===== src/rtl/controllo_contatore.sv =====
// Purpose: push-button front end for the 4-bit up/down counter. It synchronises and
//          debounces up/down/hold, and drives a 4-state control FSM.
// Latency: a raw press reaches the registered outputs DEBOUNCE_CYCLES+3 edges after it rises.
// Backpressure: none. The buttons are free-running levels and the outputs are plain levels.
//
// Ports:
//   clk       system clock, rising edge
//   reset     asynchronous, active-low reset
//   btn_up    raw up button (async, active-high)
//   btn_down  raw down button (async, active-high)
//   btn_hold  raw pause/resume button (async, active-high)
//   enable    count enable to the counter (registered)
//   up_down   count direction, 1 = up, 0 = down (registered)
//   state     FSM state code: IDLE=00, UP=01, DOWN=10, PAUSED=11
module controllo_contatore #(
  parameter int unsigned DEBOUNCE_CYCLES = 4
) (
  input  logic       clk,
  input  logic       reset,
  input  logic       btn_up,
  input  logic       btn_down,
  input  logic       btn_hold,
  output logic       enable,
  output logic       up_down,
  output logic [1:0] state
);

  typedef enum logic [1:0] {
    ST_IDLE   = 2'b00,
    ST_UP     = 2'b01,
    ST_DOWN   = 2'b10,
    ST_PAUSED = 2'b11
  } state_t;

  localparam logic [15:0] CNT_LAST = 16'(DEBOUNCE_CYCLES - 1);

  // Button lanes are packed as bit 0 = up, bit 1 = down, bit 2 = hold.
  logic [2:0]  btn_raw;
  logic [2:0]  s1;
  logic [2:0]  s2;
  logic [2:0]  db;
  logic [2:0]  db_d;
  logic [15:0] cnt [3];
  logic [2:0]  press;

  state_t state_q;
  state_t state_d;
  logic   enable_d;
  logic   up_down_d;

  assign btn_raw = {btn_hold, btn_down, btn_up};

  // Synchroniser, debounce filter and edge register for all three lanes.
  // Any cycle where s2 agrees with db clears cnt, so chatter restarts the window.
  always_ff @(posedge clk or negedge reset) begin
    if (!reset) begin
      s1   <= '0;
      s2   <= '0;
      db   <= '0;
      db_d <= '0;
      for (int i = 0; i < 3; i++) begin
        cnt[i] <= '0;
      end
    end else begin
      s1   <= btn_raw;
      s2   <= s1;
      db_d <= db;
      for (int i = 0; i < 3; i++) begin
        if (s2[i] == db[i]) begin
          cnt[i] <= '0;
        end else if (cnt[i] == CNT_LAST) begin
          db[i]  <= s2[i];
          cnt[i] <= '0;
        end else begin
          cnt[i] <= cnt[i] + 16'd1;
        end
      end
    end
  end

  // A press is the rising edge of the debounced level. A release gives no event.
  assign press = db & ~db_d;

  always_ff @(posedge clk or negedge reset) begin
    if (!reset) begin
      state_q <= ST_IDLE;
      enable  <= 1'b0;
      up_down <= 1'b1;
    end else begin
      state_q <= state_d;
      enable  <= enable_d;
      up_down <= up_down_d;
    end
  end

  always_comb begin
    state_d   = state_q;
    enable_d  = enable;
    up_down_d = up_down;

    // Hold outranks up/down. When up and down coincide, both are dropped.
    if (press[2]) begin
      case (state_q)
        ST_UP, ST_DOWN: state_d = ST_PAUSED;
        ST_PAUSED:      state_d = up_down ? ST_UP : ST_DOWN;
        default:        state_d = state_q;
      endcase
    end else if (press[0] && press[1]) begin
      state_d = state_q;
    end else if (press[0]) begin
      state_d = ST_UP;
    end else if (press[1]) begin
      state_d = ST_DOWN;
    end

    // The outputs follow the next state. IDLE and PAUSED keep the last direction.
    case (state_d)
      ST_UP: begin
        enable_d  = 1'b1;
        up_down_d = 1'b1;
      end
      ST_DOWN: begin
        enable_d  = 1'b1;
        up_down_d = 1'b0;
      end
      default: begin
        enable_d  = 1'b0;
      end
    endcase
  end

  assign state = state_q;

endmodule


===== config.mk =====
export PLATFORM = ihp-sg13g2
export DESIGN_NAME = controllo_contatore
export DESIGN_NICKNAME = d
export VERILOG_FILES = /design/src/rtl/controllo_contatore.sv
export SDC_FILE = /design/constraint.sdc
export NUM_CORES = 1
export LEC_CHECK = 0
export BUFFER_PORTS_ARGS = -buffer_cell sg13g2_buf_2
export CAP_MARGIN = 20
export CORE_UTILIZATION = 60
export DETAILED_ROUTE_END_ITERATION = 8
export PLACE_DENSITY = 0.92
export SYNTH_ARGS = -nofsm -noshare
export SYNTH_HDL_FRONTEND = slang
export SYNTH_SLANG_ARGS = --single-unit

===== constraint.sdc =====
create_clock -name clk -period 1.1 [get_ports clk]
set_input_delay 0.165 -clock clk [delete_from_list [all_inputs] [get_ports clk]]
set_output_delay 0.165 -clock clk [all_outputs]
set_load 0.005 [all_outputs]

### After elaboration in Yosys (flattened, before gate mapping)

Cells that the tools add are included.

* $add $sub $neg: 3
* eq/ne operators: 11
* multiplexer cells: 14
* bitwise gates (word level): 5
* reduce and logical (&&, ||, !) cells: 7

Operators by type and width (count)
* 16-bit two-way mux: 6
* 16-bit by 1-bit adder with 16-bit output, second input constant: 3
* 16-bit by 2-bit equality test with 1-bit output, second input constant: 3
* 2-bit two-way mux: 5
* 2-bit equality test, second input constant: 3
* 2-bit AND reduction: 3
* 2-bit by 1-bit equality test with 1-bit output, second input constant: 2
* 2-bit case mux with 2 select lines: 1
* 2-bit OR reduction: 2
* 3-bit AND: 1
* 1-bit equality test: 3
* 1-bit NOT: 3
* 3-bit NOT: 1
* 1-bit case mux with 2 select lines: 1
* 2-bit nonzero test: 1
* 1-bit logical AND: 1
* 1-bit two-way mux: 1

* register bits: 64
* bits of input ports: 5
* output and inout bits: 4

### Logic depth before layout (Yosys ltp)

Gate-level depths: netlist (run 1).

* depth after elaboration: 9
* depth in mapped cells: 5

### Worst setup path after synthesis (run 1)

No wires, ideal clock.

* path kind: register -> register
* start point: reg cnt[18] in the netlist's numbering
* end point: reg cnt[29] in the netlist's numbering
* setup time: 0.124 ns
* data arrival time: 0.832 ns
* data required time: 0.976 ns
* path slack: 0.144 ns
* stages on the path, launching flop included: 6
* path buffers: 1
* period minus slack after synthesis: 0.956 ns
* cells stage by stage: dfrbpq_1 > nand4_1 > buf_4 > nor4_1 > xnor2_1 > nor2_1

* longest elaborated chain between the ends: 3

RTL lines
* start, declared: line 43 `logic [15:0] cnt [3];`
* start signal, assigned by index: line 75 `cnt[i] <= cnt[i] + 16'd1;`
* 16-bit by 1-bit adder with 16-bit output or 16-bit by 2-bit equality test with 1-bit output (tied branches): line 75, 71
* 16-bit two-way mux *: line 71 `end else if (cnt[i] == CNT_LAST) begin`
* 16-bit two-way mux *: line 69 `if (s2[i] == db[i]) begin`

Every way passes the cells marked *; elsewhere a longest branch is shown, timed or not.
A chain may end at the register's enable or synchronous reset.

### Final worst setup path (run 1)

* start point: reg cnt[17] in the netlist's numbering
* end point: reg cnt[24] in the netlist's numbering

The elaborated chain is that of the path after synthesis.

==> results.tsv, run 1 <==
metric	value	unit
antenna-violating nets left	0	
Die Ht	130	um
worst hold path class	primary input to async pin	
Taps Inserted	0	
Synth Net Count	290	
fin crit period	1.11	ns
Compound-Gate Fraction of Synth Area	1.45	%
part of the cycle the worst path needs	101	%
vias post-DR	2251	
most frequent cells in the layout	dfrbpq_1, nor2_1, xnor2_1	
Syn Area/Cell	18.9	um2
DRT iter0 DRCs	118	
max-slew violations	0	
area grow syn2layout	16.3	%
VDD IR max	6.11	mV
Synth top area share	58.3	%
max-fanout violation count	1	
Worst Setup Slack, final	-0.00998	ns
headroom to the max-slew limit	89.5	%
FF-to-FF path depth	6	
synth unique cells	22	
via/cell ratio	6.39	
most common cell after layout, fill and taps aside	dfrbpq_1	
Top-Level Pins	9	
Seq/Total Area, Yosys	58.3	%
Max FO, Critical Path	8	
# rows	24	
pre-CTS WS	-0.00314	ns
Core Util, Final	73.3	%
post-synthesis xor/xnor area fraction	13.0	%
outcome	finished, violations left	
WHS	0.0714	ns
total CTS buffers	17	
die area	16800	um2
clk buf depth	2	
RSZ-0062 raised after global routing	yes	
Slew @ Worst Pin	0.264	ns
Crit. End Element	register	
placement-stage cell area	5690	um2
Final Hold Fails	0	
Cell Pwr Density	1020	nW/um2
first-pass GRT wire length	13700	um
Placed Cells	327	
Final TNS setup	-0.00998	ns
Syn Inst Count	285	
max-cap violation count	0	
Root Driver	buf_4	
Post-Route WL	8530	um
# nets final	359	
Finished Layout Cells	352	
synthesized cell area	5380	um2
# H-tree levels	4	
Worst R2R Setup Slack	-0.01	ns
top cell type by total area after synthesis	dfrbpq_1	
Fill cells	346	
reg2reg end	cnt[24]	
failing checks	fanout limit, setup timing	
clock latency at the later pin of the worst-skew pair	0.33	ns
DRT Pass-1 Iters	4	
post-DR wirelength/cell	24.2	um
Starting Density	63.0	%
Final Instance Area	6260	um2
share of post-route cells with drive strength above 1	12.2	%
achievable clock frequency	901	MHz
detailed placer's ending HPWL	5910	um
clock-pin slew on the worst setup and hold paths	0.03	ns
#FFs+latches synth	64	
vias in the first global route	2248	
final setup vio count	1	
Power Total	6.36	mW
core region area	8530	um2
CTS tree	built	
skew final	0.00567	ns
critical path startpoint category	register	
synth warn	1	
die width	130	um
top post-synthesis cells by area	dfrbpq_1, xnor2_1, nor2_1	
post-synthesis mux area share	1.35	%
Sink Count	64	
GPL Wtd Cong	0.464	
# DRC	0	
ANT cells	0	
buffers added on ports	8	
pin count of the biggest net entering global routing	17	
Crit Reg-Reg Startpoint	cnt[17]	
initial antenna violation count	0	
GRT overflow	0	
Worst EP required	1.31	ns
WS Path Type	register to register	
worst path arrival time	1.32	ns
Leakage	182	nW
Simple-Gate Fraction of Synth Area	23.3	%
Tot GR Track Use	7.20	%
largest family of logic cells by synthesized area	simple AND/OR/NAND/NOR gates	
## report_power, final
| part | internal (mW) | switching, mW | total (mW) |
|---|---|---|---|
| Clock | 1.09 | 0.613 | 1.71 |
| Sequential | 3.59 | 0.157 | 3.74 |
| Combinational | 0.392 | 0.516 | 0.908 |
| Total | 5.07 | 1.29 | 6.36 |
## what timing repair did
| item | CTS | global route |
|---|---|---|
| hold buffers | 3 | 0 |
| endpoints found under the hold margin | 3 | 0 |
| resized for setup | 1 | 12 |
| setup buffers | 0 | 5 |
| pin swaps | 0 | 5 |
| endpoints found under the setup margin | 2 | 23 |
## registers in the layout (all words and copies together) (netlist names)
| name | cells |
|---|---|
| s1 | 3 |
| s2 | 3 |
| state | 2 |
| db | 3 |
| up_down | 1 |
| db_d | 3 |
| cnt | 48 |
| enable | 1 |
## kinds of logic (layout without fill, tap and decap cells)
family | Yosys count | after routing
xor+xnor | 48 | 48
simple gates | 142 | 142
buf+inv | 20 | 87
flops | 64 | 64
mux | 4 | 4
compound gates | 7 | 7
## cell usage after synthesis
| cell type | number |
|---|---|
| xnor2_1 | 41 |
| a22oi_1 | 2 |
| nand2_1 | 14 |
| buf_4 | 3 |
| nand4_1 | 9 |
| a221oi_1 | 2 |
| mux2_1 | 4 |
| o21ai_1 | 3 |
| nand3_1 | 8 |
| inv_1 | 14 |
| nor4_2 | 1 |
| nand2b_1 | 3 |
| dfrbpq_1 | 64 |
| buf_1 | 3 |
| nor2_1 | 56 |
| and4_1 | 3 |
| nor2b_1 | 4 |
| nor4_1 | 25 |
| nor3_1 | 17 |
| and3_1 | 1 |
| or2_1 | 1 |
| xor2_1 | 7 |
## worst max path at each step
stage | from | end | slack, ns | depth (start not counted)
detailed placement | cnt[33] | cnt[45] | -0.003 | 5
CTS | cnt[17] | cnt[24] | 0.003 | 6
finish | cnt[17] | cnt[24] | -0.01 | 6
global placement | cnt[33] | cnt[44] | 0.07 | 5
global route | cnt[17] | cnt[24] | -0.08 | 6
floorplan | cnt[18] | cnt[29] | 0.14 | 5
## area by class of cell
| cell class | count | area [um2] | area share (%) |
|---|---|---|---|
| timing repair buffer | 56 | 488 | 7.80 |
| inverter | 14 | 76.2 | 1.22 |
| sequential | 64 | 3140 | 50.1 |
| multi-input combinational | 201 | 2160 | 34.6 |
| clock buffer | 17 | 392 | 6.26 |
## per-layer routing
metal	GRT usage, %	routed length, um	vias up	part of all wire, %
Metal1	-	-	1164	-
Metal2	20.4	5070	1027	59
Metal3	9.54	3160	60	37
Metal4	0.332	302	0	3.5
Metal5	0	0	-	0
## worst max-delay path, stage by stage (launching register included)
cell and delay, ns:
dfrbpq_1 0.23, nand4_1 0.18, buf_4 0.15, buf_1 0.12, nor3_1 0.14, xnor2_1 0.12
nor2_1 0.04
(Power assumes the default switching activity.)
==> inputs of run 2 (changes only) <==
==> constraint.sdc (replaced) <==
create_clock -name clk -period 1.15 [get_ports clk]
set_input_delay 0.1725 -clock clk [delete_from_list [all_inputs] [get_ports clk]]
set_output_delay 0.1725 -clock clk [all_outputs]
set_load 0.005 [all_outputs]
==> run 2 against run 1 <==
  * The run ends with fanout limit unresolved
  * Non-clock buffer count down 17
  * Clock power is 5% lower
  * Cell count decreased by 4.8%
  * Sequential power shrank 3%
  * Via count shrank 2.1%
  * Maximum frequency rose by 1.9%
  * Core utilization shrank 1.9 points
  * Wire length down 9.6%
  * Count of clock-buffer cells in the layout stayed put
  * Critical endpoint unchanged
  * Largest power group unchanged
  * Highest routed layer unchanged
==> results.tsv, run 2 (synthesized netlist as in run 1, its figures left out) <==
metric	value	unit	change
core region area	8530	um2	unchanged
failing checks	fanout limit		
ANT cells	0		unchanged
Crit. Startpoint	cnt[18]		
Post-Route WL	7710	um	-9.6%
Tot GR Track Use	6.69	%	-0.50 points
placement-stage cell area	5590	um2	-1.8%
Max FO, Critical Path	8		unchanged
Crit Reg-Reg Startpoint	cnt[18]		
crit-path cells	nand4_1 > buf_2 > buf_1 > nor3_2 > xnor2_1 > nor2_1		
outcome	finished, violations left		
Leakage	191	nW	+4.6%
Final Hold Fails	0		unchanged
total CTS buffers	17		unchanged
achievable clock frequency	918	MHz	+1.9%
CP peak stage delay	0.22	ns	about the same
first-pass GRT wire length	12800	um	-6.9%
max-cap violation count	0		unchanged
Fill cells	352		+1.7%
vias post-DR	2203		-2.1%
largest register by flop count	cnt		
antenna-violating nets left	0		unchanged
die width	130	um	unchanged
DRT Pass-1 Iters	4		unchanged
clock-pin slew on the worst setup and hold paths	0.03	ns	about the same
max-slew violations	0		unchanged
headroom to the max-slew limit	86.1	%	-3.3 points
Die Ht	130	um	unchanged
VDD IR max	7.54	mV	+23%
clk buf depth	2		unchanged
clock latency at the later pin of the worst-skew pair	0.33	ns	about the same
worst path arrival time	1.30	ns	-0.02 ns
Taps Inserted	0		unchanged
critical path startpoint category	register		
# DRC	0		unchanged
die area	16800	um2	unchanged
Final TNS setup	0	ns	+0.00998 ns
buffers added on ports	8		unchanged
final setup vio count	0		-1
fin crit period	1.09	ns	-0.0202 ns
GRT overflow	0		unchanged
CTS tree	built		
Sink Count	64		unchanged
# H-tree levels	4		unchanged
Cell Pwr Density	991	nW/um2	-2.5%
part of the cycle the worst path needs	94.8	%	-6.1 points
worst hold path class	primary input to async pin		
GPL Wtd Cong	0.463		about the same
DRT iter0 DRCs	113		-4.2%
most frequent cells in the layout	dfrbpq_1, nor2_1, xnor2_1		
max reg flops	48		unchanged
vias in the first global route	2145		-4.6%
post-DR wirelength/cell	23.0	um	-5.1%
FF-to-FF path depth	6		unchanged
detailed placer's ending HPWL	5380	um	-9.1%
area grow syn2layout	13.3	%	
Core Util, Final	71.4	%	-1.9 points
max-fanout violation count	1		unchanged
# nets final	342		-4.7%
# rows	24		unchanged
initial antenna violation count	0		unchanged
Starting Density	63.0	%	unchanged
pin count of the biggest net entering global routing	17		unchanged
share of post-route cells with drive strength above 1	12.2	%	+0.023 points
Final Instance Area	6090	um2	-2.6%
via/cell ratio	6.58		+2.8%
most common cell after layout, fill and taps aside	dfrbpq_1		
WS Path Type	register to register		
Slew @ Worst Pin	0.347	ns	+0.0830 ns
skew final	0.00558	ns	-0.0000822 ns
Slowest cell on crit path	dfrbpq_1		
Top-Level Pins	9		unchanged
Crit. End Element	register		
Root Driver	buf_4		
Worst EP required	1.36	ns	+0.05 ns
[run 2: cell count changes in the layout (fill, tap and decap cells not counted)]
cell and delta:
buf_1 -17, buf_2 +2, nor4_2 -3, dfrbpq_1 -1
dfrbpq_2 +1, nor4_1 +3, buf_4 -2
[run 2: through the flow]
step	hold slack (ns)	total power [mW]	worst slack (ns)	cells
finish	0.0863	6.04	0.0602	335
CTS	0.0759	6.06	0.0198	333
detailed placement	0.184	4.42	-0.00233	313
floorplan	0.184	4.13	0.194	285
global placement	0.184	4.35	0.122	313
global route	0.0573	6.30	-0.00548	335
[run 2: where the power goes]
| group | internal [mW] | switching (mW) |
|---|---|---|
| logic | 0.350 | 0.451 |
| registers | 3.44 | 0.181 |
| clock network | 1.05 | 0.574 |
[run 2: final timing paths]
check,end,slack (ns)
worst max-delay path,cnt[24],0.06
worst min-delay path,cnt[9],0.09
worst max register to register,cnt[24],0.06
worst min register to register,s2[0],0.19
max in group asynchronous,cnt[34],0.69
min in group clk,s2[0],0.19
[run 2: cell type report]
class                   count  area [um2]  share of cell area, %
multi-input cells         201        2130                   35.0
flip-flops and latches     64        3140                   51.5
repair buffers             39         354                   5.81
inverters                  14        76.2                   1.25
clock buffers              17         392                   6.43
[run 2: worst max-delay path, delay by kind of cell (launching register included)]
kind	cells	cell delay (ns)
buf+inv	2	0.28
simple gates	3	0.34
xor+xnor	1	0.12
flops	1	0.22
[run 2: what timing repair did]
action                                 in CTS  in global routing
setup buffers                               0                  2
setup endpoints to repair                   1                 12
pin swaps                                   0                  2
hold buffers                                3                  0
resized for setup                           1                  7
endpoints found under the hold margin       3                  0
[run 2: per-layer routing]
metal	part of all wire, %	GRT usage, %	routed length [um]
Metal2	55	18.3	4270
Metal5	0	0	0
Metal4	4.9	0.138	376
Metal3	40	9.54	3060
==> inputs of run 3 (changes only) <==
==> constraint.sdc (replaced) <==
create_clock -name clk -period 1.15 [get_ports clk]
set_input_delay 0.0575 -clock clk [delete_from_list [all_inputs] [get_ports clk]]
set_output_delay 0.0575 -clock clk [all_outputs]
set_load 0.005 [all_outputs]
==> run 3 against run 2 <==
  * Sequential share of layout area down 0.45 points
  * Worst hold slack better by 0.10 ns
  * Wire length up 2.4%
  * Cell count up 1.8%
  * Critical endpoint is now cnt[28]
  * Highest routed layer unchanged
  * First-iteration DRC count up 19%
  * Largest cell class unchanged
  * Count of clock-buffer cells in the layout unchanged
  * The run still ends with fanout limit unresolved
  * Setup slack worse by 0.027 ns
  * Sequential cell count unchanged
  * Register-to-register slack worse by 0.03 ns
  * Total power about the same
==> results.tsv, run 3 (synthesized netlist as in run 1, its figures left out) <==
metric	value	unit	change
outcome	finished, violations left		
failing checks	fanout limit		
# nets final	348		+1.8%
GPL Wtd Cong	0.463		about the same
Multi-input gate area	2130	um2	-0.17%
fin crit period	1.12	ns	+0.0271 ns
total CTS buffers	17		unchanged
Slowest cell on crit path	dfrbpq_1		
via/cell ratio	6.33		-3.8%
Post-Route WL	7890	um	+2.4%
DRT Pass-1 Iters	4		unchanged
Reg area	3140	um2	-0.12%
GRT overflow	0		unchanged
initial antenna violation count	0		unchanged
Tot GR Track Use	6.53	%	-0.16 points
Sequential Power Share	59.9	%	about the same
most frequent cells in the layout	dfrbpq_1, nor2_1, xnor2_1		
DRT iter0 DRCs	135		+19%
clock latency at the later pin of the worst-skew pair	0.33	ns	about the same
CP peak stage delay	0.23	ns	about the same
Sink Count	64		unchanged
Root Driver	buf_4		
Top-Level Pins	9		unchanged
max-slew violations	0		unchanged
Taps Inserted	0		unchanged
post-DR wirelength/cell	23.1	um	+0.62%
Crit Reg-Reg Startpoint	cnt[18]		
clock-pin slew on the worst setup and hold paths	0.03	ns	about the same
Crit. End Element	register		
most common cell after layout, fill and taps aside	dfrbpq_1		
max reg flops	48		unchanged
pin count of the biggest net entering global routing	17		unchanged
WL Metal2	4600	um	+7.9%
# DRC	0		unchanged
CTS tree	built		
Clk pwr share	26.9	%	about the same
share of post-route cells with drive strength above 1	10.3	%	-2.0 points
Crit. Startpoint	cnt[18]		
vias in the first global route	2097		-2.2%
Fill cells	349		-0.85%
worst path arrival time	1.32	ns	+0.02 ns
core region area	8530	um2	unchanged
ANT cells	0		unchanged
Metal4 wire length	311	um	-17%
crit-path cells	nand4_1 > buf_2 > nor4_1 > xnor2_1 > nor2_1		
# rows	24		unchanged
clk buf depth	2		unchanged
detailed placer's ending HPWL	5350	um	-0.51%
VDD IR max	7.69	mV	+2.0%
part of the cycle the worst path needs	97.1	%	+2.4 points
Die Ht	130	um	unchanged
area grow syn2layout	14.1	%	
achievable clock frequency	895	MHz	-2.4%
Cell Pwr Density	983	nW/um2	-0.77%
first-pass GRT wire length	12500	um	-2.0%
combinational fraction of design power	13.2	%	about the same
largest register by flop count	cnt		
# H-tree levels	4		unchanged
headroom to the max-slew limit	88.2	%	+2.1 points
vias post-DR	2158		-2.0%
Metal3 WL	2980	um	-2.8%
internal power	4.83	mW	about the same
Switching Power	1.21	mW	about the same
Leakage	190	nW	-0.59%
die area	16800	um2	unchanged
buffers added on ports	8		unchanged
Min-Delay Startpoint	s1[2]		
skew final	0.00584	ns	+0.000262 ns
Worst EP required	1.36	ns	about the same
max-fanout violation count	1		unchanged
Starting Density	63.0	%	unchanged
die width	130	um	unchanged
Core Util, Final	71.9	%	+0.55 points
Max FO, Critical Path	8		unchanged
Slew @ Worst Pin	0.296	ns	-0.0517 ns
Final Hold Fails	0		unchanged
WS Path Type	register to register		
Power Total	6.04	mW	about the same
antenna-violating nets left	0		unchanged
critical path startpoint category	register		
worst hold path class	register to register		
final setup vio count	0		unchanged
max-cap violation count	0		unchanged
sw frac	20.0	%	about the same
## run 3: cell types whose count changed in the layout (fill, tap and decap cells not counted), moves of 2 or more
cell / change
dfrbpq_1: +2
dfrbpq_2: -2
buf_2: -4
buf_1: +9
## run 3: timing repair
action                                  CTS  global route
resized for setup                         0             6
endpoints found under the setup margin    0            12
hold endpoints to repair                  8             0
setup buffers                             0             3
hold buffers                              4             0
## run 3: area by class of cell
| cell class | instances | share of cell area [%] |
|---|---|---|
| flip-flops and latches | 64 | 51.1 |
| inverters | 14 | 1.24 |
| multi-input cells | 201 | 34.7 |
| repair buffers | 45 | 6.65 |
| clock buffers | 17 | 6.38 |
## run 3: path summary, 6_finish.rpt
path | cells after the start | slack (ns) | end
worst max register to register | 5 | 0.03 | cnt[28]
max in group asynchronous | 4 | 0.40 | cnt[7]
worst min-delay path | 0 | 0.19 | s2[2]
min in group asynchronous | 2 | 0.35 | s1[1]
worst min register to register | 0 | 0.19 | s2[2]
worst max-delay path | 5 | 0.03 | cnt[28]
## run 3: worst max-delay path: cells and delay by family, from the launching register on
kind | cells | cell delay [ns]
flip-flops | 1 | 0.23
AND/OR/NAND/NOR | 3 | 0.46
XOR/XNOR | 1 | 0.15
buffers and inverters | 1 | 0.15
## run 3: power groups by stage
stage	clock, mW	sequential [mW]	combinational (mW)
4_1_cts	1.63	3.61	0.798
5_1_grt	1.74	3.65	0.912
3_3_place_gp	0	3.62	0.741
6_report	1.62	3.61	0.799
3_5_place_dp	0	3.64	0.790
2_1_floorplan	0	3.59	0.534
## run 3: per-layer routing
layer	global-route usage, %	vias to the layer above	share of wire, %
Metal5	0	-	0
Metal4	0.111	0	3.9
Metal3	9.02	57	38
Metal2	18.2	960	58
Metal1	-	1141	-
## run 3: metrics by stage
| step | hold slack (ns) | setup WS, ns | TNS, ns | std cells | instance area [um2] |
|---|---|---|---|---|---|
| 6_report | 0.191 | 0.0332 | 0 | 341 | 6140 |
| 5_1_grt | 0.174 | -0.0413 | -0.0874 | 341 | 6140 |
| 4_1_cts | 0.179 | 0.00532 | 0 | 338 | 6080 |
| 3_5_place_dp | 0.149 | 0.0384 | 0 | 317 | 5620 |
| 3_3_place_gp | 0.149 | 0.113 | 0 | 317 | 5620 |
| 2_1_floorplan | 0.0897 | 0.194 | 0 | 285 | 5380 |
